### config.mk
export PLATFORM = ihp-sg13g2
export DESIGN_NAME = branch_predictor
export DESIGN_NICKNAME = d
export VERILOG_FILES = /design/src/rtl/branch_predictor.sv
export SDC_FILE = /design/constraint.sdc
export NUM_CORES = 2
export LEC_CHECK = 0
export BUFFER_PORTS_ARGS = -buffer_cell sg13g2_buf_2
export CAP_MARGIN = 20
export CELL_PAD_IN_SITES_DETAIL_PLACEMENT = 2
export CELL_PAD_IN_SITES_GLOBAL_PLACEMENT = 2
export CORE_ASPECT_RATIO = 0.6
export CORE_MARGIN = 20
export CORE_UTILIZATION = 48
export CTS_BUF_LIST = sg13g2_buf_2
export CTS_CLUSTER_SIZE = 5
export DETAILED_ROUTE_END_ITERATION = 16
export HOLD_SLACK_MARGIN = 0.05
export MAX_ROUTING_LAYER = Metal4
export PLACE_DENSITY = 0.95
export SLEW_MARGIN = 20
export SYNTH_ARGS = -nofsm -noshare
export SYNTH_HDL_FRONTEND = slang
export SYNTH_SLANG_ARGS = --single-unit
export TNS_END_PERCENT = 5
### constraint.sdc
create_clock -name clk -period 2.4 [get_ports clk]
set_input_delay 0.12 -clock clk [delete_from_list [all_inputs] [get_ports clk]]
set_output_delay 0.12 -clock clk [all_outputs]
set_load 0.1 [all_outputs]
### src/rtl/branch_predictor.sv
// Direct-mapped branch target buffer with 2-bit saturating counters.
// Fetch lookup is combinational; execute-stage resolution updates the table,
// raises a registered flush/redirect on mispredict and counts branches/misses.
module branch_predictor #(
  parameter int unsigned IDX_W = 4
) (
  input  logic        clk,
  input  logic        rst,
  input  logic [31:0] if_pc,
  input  logic [31:0] if_inst,
  output logic        pred_taken,
  output logic [31:0] pred_target,
  input  logic        ex_valid,
  input  logic [31:0] ex_pc,
  input  logic [31:0] ex_inst,
  input  logic        ex_jump,
  input  logic [31:0] ex_target,
  input  logic        ex_pred_taken,
  input  logic [31:0] ex_pred_target,
  output logic        flush,
  output logic [31:0] redirect_pc,
  output logic [15:0] br_cnt,
  output logic [15:0] miss_cnt
);

  localparam int unsigned ENTRIES = 1 << IDX_W;
  localparam int unsigned TAG_W   = 30 - IDX_W;
  localparam int unsigned CNT_W   = 16;

  localparam logic [6:0] OP_BRANCH = 7'b1100011;
  localparam logic [6:0] OP_JAL    = 7'b1101111;
  localparam logic [6:0] OP_JALR   = 7'b1100111;

  localparam logic [1:0] CTR_RESET = 2'b01;
  localparam logic [1:0] CTR_ALLOC = 2'b10;
  localparam logic [1:0] CTR_MAX   = 2'b11;
  localparam logic [1:0] CTR_MIN   = 2'b00;

  // Table storage: valid/ctr are reset, tag/target are plain storage
  logic              valid_q [ENTRIES];
  logic [TAG_W-1:0]  tag_q   [ENTRIES];
  logic [31:0]       tgt_q   [ENTRIES];
  logic [1:0]        ctr_q   [ENTRIES];

  logic              flush_q,    flush_d;
  logic [31:0]       redir_q,    redir_d;
  logic [CNT_W-1:0]  br_cnt_q,   br_cnt_d;
  logic [CNT_W-1:0]  miss_cnt_q, miss_cnt_d;

  // Fetch-side decode
  logic [IDX_W-1:0]  if_idx;
  logic [TAG_W-1:0]  if_tag;
  logic              if_is_br;
  logic              if_is_jal;
  logic              if_hit;

  // Execute-side decode
  logic [IDX_W-1:0]  ex_idx;
  logic [TAG_W-1:0]  ex_tag;
  logic              ex_is_br;
  logic              ex_is_jal;
  logic              ex_is_jalr;
  logic              ex_hit;
  logic              mispredict;

  // Single-entry write port
  logic              wr_en;
  logic              ent_valid_d;
  logic [TAG_W-1:0]  ent_tag_d;
  logic [31:0]       ent_tgt_d;
  logic [1:0]        ent_ctr_d;

  // Instruction fields above the opcode are not needed for prediction
  logic unused_inst_bits;
  assign unused_inst_bits = ^{if_inst[31:7], ex_inst[31:7]};

  assign if_idx    = if_pc[IDX_W+1:2];
  assign if_tag    = if_pc[31:IDX_W+2];
  assign if_is_br  = (if_inst[6:0] == OP_BRANCH);
  assign if_is_jal = (if_inst[6:0] == OP_JAL);
  assign if_hit    = valid_q[if_idx] && (tag_q[if_idx] == if_tag);

  assign ex_idx     = ex_pc[IDX_W+1:2];
  assign ex_tag     = ex_pc[31:IDX_W+2];
  assign ex_is_br   = (ex_inst[6:0] == OP_BRANCH);
  assign ex_is_jal  = (ex_inst[6:0] == OP_JAL);
  assign ex_is_jalr = (ex_inst[6:0] == OP_JALR);
  assign ex_hit     = valid_q[ex_idx] && (tag_q[ex_idx] == ex_tag);

  // Fetch prediction from pre-update table contents
  always_comb begin
    pred_taken  = 1'b0;
    pred_target = if_pc + 32'd4;
    if (if_hit && (if_is_jal || (if_is_br && ctr_q[if_idx][1]))) begin
      pred_taken  = 1'b1;
      pred_target = tgt_q[if_idx];
    end
  end

  // Mispredict: wrong direction, or taken with the wrong target
  assign mispredict = ex_valid &&
                      ((ex_jump != ex_pred_taken) ||
                       (ex_jump && ex_pred_taken && (ex_pred_target != ex_target)));

  // Table update for the resolving instruction (JALR never touches the table)
  always_comb begin
    wr_en       = 1'b0;
    ent_valid_d = valid_q[ex_idx];
    ent_tag_d   = tag_q[ex_idx];
    ent_tgt_d   = tgt_q[ex_idx];
    ent_ctr_d   = ctr_q[ex_idx];
    if (ex_valid && (ex_is_br || ex_is_jal)) begin
      if (ex_hit) begin
        wr_en = 1'b1;
        if (ex_jump) begin
          ent_tgt_d = ex_target;
          if (ctr_q[ex_idx] != CTR_MAX) begin
            ent_ctr_d = ctr_q[ex_idx] + 2'd1;
          end
        end else if (ctr_q[ex_idx] != CTR_MIN) begin
          ent_ctr_d = ctr_q[ex_idx] - 2'd1;
        end
      end else if (ex_jump) begin
        wr_en       = 1'b1;
        ent_valid_d = 1'b1;
        ent_tag_d   = ex_tag;
        ent_tgt_d   = ex_target;
        ent_ctr_d   = CTR_ALLOC;
      end
    end
  end

  // Flush/redirect and saturating statistics counters
  always_comb begin
    flush_d    = mispredict;
    redir_d    = redir_q;
    br_cnt_d   = br_cnt_q;
    miss_cnt_d = miss_cnt_q;
    if (mispredict) begin
      redir_d = ex_jump ? ex_target : (ex_pc + 32'd4);
    end
    if (ex_valid && (ex_is_br || ex_is_jal || ex_is_jalr) && (br_cnt_q != '1)) begin
      br_cnt_d = br_cnt_q + CNT_W'(1);
    end
    if (mispredict && (miss_cnt_q != '1)) begin
      miss_cnt_d = miss_cnt_q + CNT_W'(1);
    end
  end

  // Valid bits and counters: cleared/initialised by reset
  always_ff @(posedge clk) begin
    if (rst) begin
      for (int unsigned i = 0; i < ENTRIES; i++) begin
        valid_q[i] <= 1'b0;
        ctr_q[i]   <= CTR_RESET;
      end
    end else if (wr_en) begin
      valid_q[ex_idx] <= ent_valid_d;
      ctr_q[ex_idx]   <= ent_ctr_d;
    end
  end

  // Tag and target storage: only written outside reset
  always_ff @(posedge clk) begin
    if (!rst && wr_en) begin
      tag_q[ex_idx] <= ent_tag_d;
      tgt_q[ex_idx] <= ent_tgt_d;
    end
  end

  // Control and statistics registers
  always_ff @(posedge clk) begin
    if (rst) begin
      flush_q    <= 1'b0;
      redir_q    <= 32'd0;
      br_cnt_q   <= '0;
      miss_cnt_q <= '0;
    end else begin
      flush_q    <= flush_d;
      redir_q    <= redir_d;
      br_cnt_q   <= br_cnt_d;
      miss_cnt_q <= miss_cnt_d;
    end
  end

  assign flush       = flush_q;
  assign redirect_pc = redir_q;
  assign br_cnt      = br_cnt_q;
  assign miss_cnt    = miss_cnt_q;

endmodule

==> flow_summary.ini <==
[floorplan]
initial_utilization = 0.486
io_pins = 295
placementRows = 93
core_area_mm2 = 0.208
die_w_um = 632
die_area_mm2 = 0.250
n_tap_cell = 0
die_h_um = 395

[logic_synthesis]
post_synth_main_area_contributors = sg13g2_dfrbpq_1, sg13g2_mux2_1, sg13g2_mux4_1
cell_type_contributing_the_most_total_cell_area_after_synthesis = sg13g2_dfrbpq_1
synth_top_cell_area_share = 0.504
predominant_post_synthesis_flop_cell = sg13g2_dfrbpq_1
syn_area_mm2 = 0.101
synth.lib_cells_used.distinct = 36
synth-warning-count = 1
synth-seq-area-share = 0.504
syn-instance-count = 3955
avgSynthCellArea_um2 = 25.6
synth.ff_latch_count = 1041

[worst_setup_path]
required_ns = 2.28
timing.reg2reg.setup_slack_ns = -0.91
critical_path.endpoint_type = primary output
timing.rr.start = tag_q[14][1]
critPathCapture = pred_target[12]
critPathSlowestCell = sg13g2_mux4_1
critical_path_class = reg -> out
arrival_time_of_data_at_the_critical_path_endpoint_ns = 3.53
worstPathCellList = mux4_1, mux4_1, xnor2_1, buf_1, nand4_1, nor4_2, nand2_2, buf_8, buf_16, buf_1, nor2_2, a21oi_2, buf_16
cp-start-kind = flip-flop
cp_slowest_stage_delay_ns = 0.38
timing.critical_path.from = tag_q[15][12]
worst_r2r_endpoint = ctr_q[11][1]
timing.reg2reg.worst_path_depth = 14
critical_path.max_fanout = 8

[detailed_routing]
ant_nets = 0
wl_metal4_um = 78200
wl_per_cell_um = 74.9
drtPass1Iterations = 8
wirelength_metal2_um = 208000
wl_metal3_um = 181000
detail_route.iter0.violations = 8227
vias = 53797
routed_wl_um = 468000
drt_drc_violations_left = 0
detailed_route_vias_per_instance = 8.62

[hold_path]
hold-path-cell-count = 8
min_path_type = in -> reg

[place]
routabilityCongestion = 0.706
post_dp_cell_area_mm2 = 0.117
place_ws_ns = -0.689
numPortBuffers = 244
placed_wire_length_estimate_um = 251000

[global_routing]
grt_antenna_before_repair = 3
grt_pass1_wl_um = 561000
vias_in_the_first_global_route = 49240
grt_max_degree = 17
grt_util_all_layers = 0.290
grt.overflow.total = 0

[clocking]
cts_buf_count = 310
tritoncts_num_sinks = 1041
insertion_delay_ns = 0.98
clock_tree_from_tritoncts = built
cts-htree-levels = 6
worst_setup_hold_path_clk_slew_ns = 0.10
max-clock-path-buffers = 4
clockRootBuffer = sg13g2_buf_2

[power]
worst_ir_drop_vdd_uv = 6890
power.leakage_nw = 6050
power.density_cell_area_mw_per_mm2 = 292
total_power_mw = 36.2

[status]
violated_checks = max-fanout violations, negative setup slack
run_status = complete, but fails checks

[sta]
max_slew.worst_pin.slew_ns = 0.639
final.min_clock_period_ns = 3.65
fmax_ghz = 0.274
timing.final.max_slew_violations = 0
postLayoutSetupSlackWorst_ns = -1.25
totalNegativeSetupSlack_ns = -412.44
setup_viol = 700
grt_setup_unrepaired = true
finClkSkew_ns = 0.117
timing.max_slew.rel_slack = 0.745
pins_over_their_fanout_limit = 1
finalHoldViolations = 0
final.period_utilization = 1.52

[finish]
fin_util = 0.596
proportion_of_layout_cells_with_a_drive_suffix_above_1 = 0.174
area_added_between_synthesis_and_finish_pct = 22.7
postLayoutCellArea_mm2 = 0.124
num-nets-final = 6332

[job]
drv.max_cap_violation_count = 0
registers in the layout, summed over array words and instances (netlist names):
name / cells
flush: 1
redirect_pc: 32
br_cnt: 16
ctr_q: 32
valid_q: 16
miss_cnt: 16
tgt_q: 512
tag_q: 416
logic make-up (layout without fill, tap and decap cells):
family                    after synthesis  count (layout)  synth area share
AOI/OAI and AO/OA                     200             200            0.0201
xor gates and xnor gates              161             161            0.0231
muxes                                1462            1462             0.342
other                                   1            1043         0.0000718
and+or+nand+nor                       577             577            0.0513
DFF                                  1041            1041             0.504
buffers and inverters                 513            1759            0.0585
routing by layer:
metal   share of wire  vias to the layer above  track usage
Metal3           0.39                     6503        0.299
Metal4           0.17                        0       0.0472
Metal2           0.44                    28143        0.522
Metal1              -                    19151            -
Metal5              0                        -            -
what timing repair did:
action,in CTS,in global routing
pin swaps,33,15
setup buffers,12,10
hold endpoints to repair,743,138
endpoints found under the setup margin,497,502
hold buffers,116,32
resized for setup,109,26
synthesized netlist by cell type, drive strengths merged, types with 18 or more instances:
cell,instances
mux4,405
and4,19
o21ai,68
a21oi,93
a22oi,18
xnor2,97
xor2,64
mux2,1057
buf,477
nor2,107
inv,36
dfrbpq,1041
nand4,46
nand2b,85
nor4,21
a221oi,18
or2,23
nor3,21
and2,24
nand3,42
nor2b,30
nand2,132
layout make-up:
cell class              count  area, um2
diodes                      2       10.9
clock buffers             337       3060
clock inverters            81        452
fillers                 10968      84000
inverters                  36        198
multi-input cells        2400      44400
flip-flops and latches   1041      51100
tie cells                1041       7560
repair buffers           1305      17300
critical path, delay by kind of cell, from the launching register on:
family / cells / cell delay (ns)
mux: 2 / 0.72
simple gates: 4 / 0.70
buf+inv: 5 / 0.54
flops: 1 / 0.31
xor+xnor: 1 / 0.20
compound gates: 1 / 0.10
worst min path at each step:
| stage | slack [ns] | from | to |
|---|---|---|---|
| after global placement | 0.29 | redirect_pc[4] | redirect_pc[4] |
| after CTS | 0.05 | ex_inst[5] | br_cnt[14] |
| after floorplan | 0.28 | valid_q[13] | valid_q[13] |
| after detailed placement | 0.30 | redirect_pc[10] | redirect_pc[10] |
| after global routing | 0.04 | ex_pc[4] | tag_q[4][8] |
| final | 0.18 | ex_pc[4] | tag_q[4][8] |
stage by stage:
step / instances / hold slack [ns]
6_report: 6243 / 0.179
2_1_floorplan: 4995 / 0.284
4_1_cts: 6200 / 0.0501
5_1_grt: 6243 / 0.0357
3_5_place_dp: 5654 / 0.303
3_3_place_gp: 5652 / 0.291
cell usage in the layout (no fill, tap or decap), types with 19 or more instances in the layout:
cell | netlist | layout
sg13g2_nor2_2 | 0 | 19
sg13g2_nand4_1 | 46 | 46
sg13g2_buf_8 | 51 | 146
sg13g2_dfrbpq_2 | 0 | 29
sg13g2_dlygate4sd3_1 | 0 | 148
sg13g2_xor2_1 | 64 | 64
sg13g2_buf_4 | 37 | 76
sg13g2_nor2_1 | 107 | 88
sg13g2_buf_1 | 270 | 518
sg13g2_or2_1 | 23 | 23
sg13g2_a21oi_1 | 78 | 59
sg13g2_mux2_1 | 1057 | 1046
sg13g2_buf_2 | 93 | 678
sg13g2_and2_1 | 24 | 24
sg13g2_nor2b_1 | 29 | 29
sg13g2_buf_16 | 26 | 76
sg13g2_nand2b_1 | 85 | 85
sg13g2_xnor2_1 | 97 | 97
sg13g2_tiehi | 1 | 1041
sg13g2_nand2_1 | 132 | 130
sg13g2_inv_1 | 36 | 112
sg13g2_mux4_1 | 405 | 405
sg13g2_o21ai_1 | 68 | 68
sg13g2_nand3_1 | 42 | 42
sg13g2_and4_1 | 19 | 19
sg13g2_dfrbpq_1 | 1041 | 1012
sg13g2_a21oi_2 | 15 | 34
where the power goes:
| group | internal, mW | switching, mW | total (mW) |
|---|---|---|---|
| clock network | 2.91 | 6.59 | 9.50 |
| logic | 1.42 | 1.99 | 3.42 |
| registers | 23.2 | 0.0544 | 23.2 |
No activity file was read; power rests on OpenSTA's default activity.
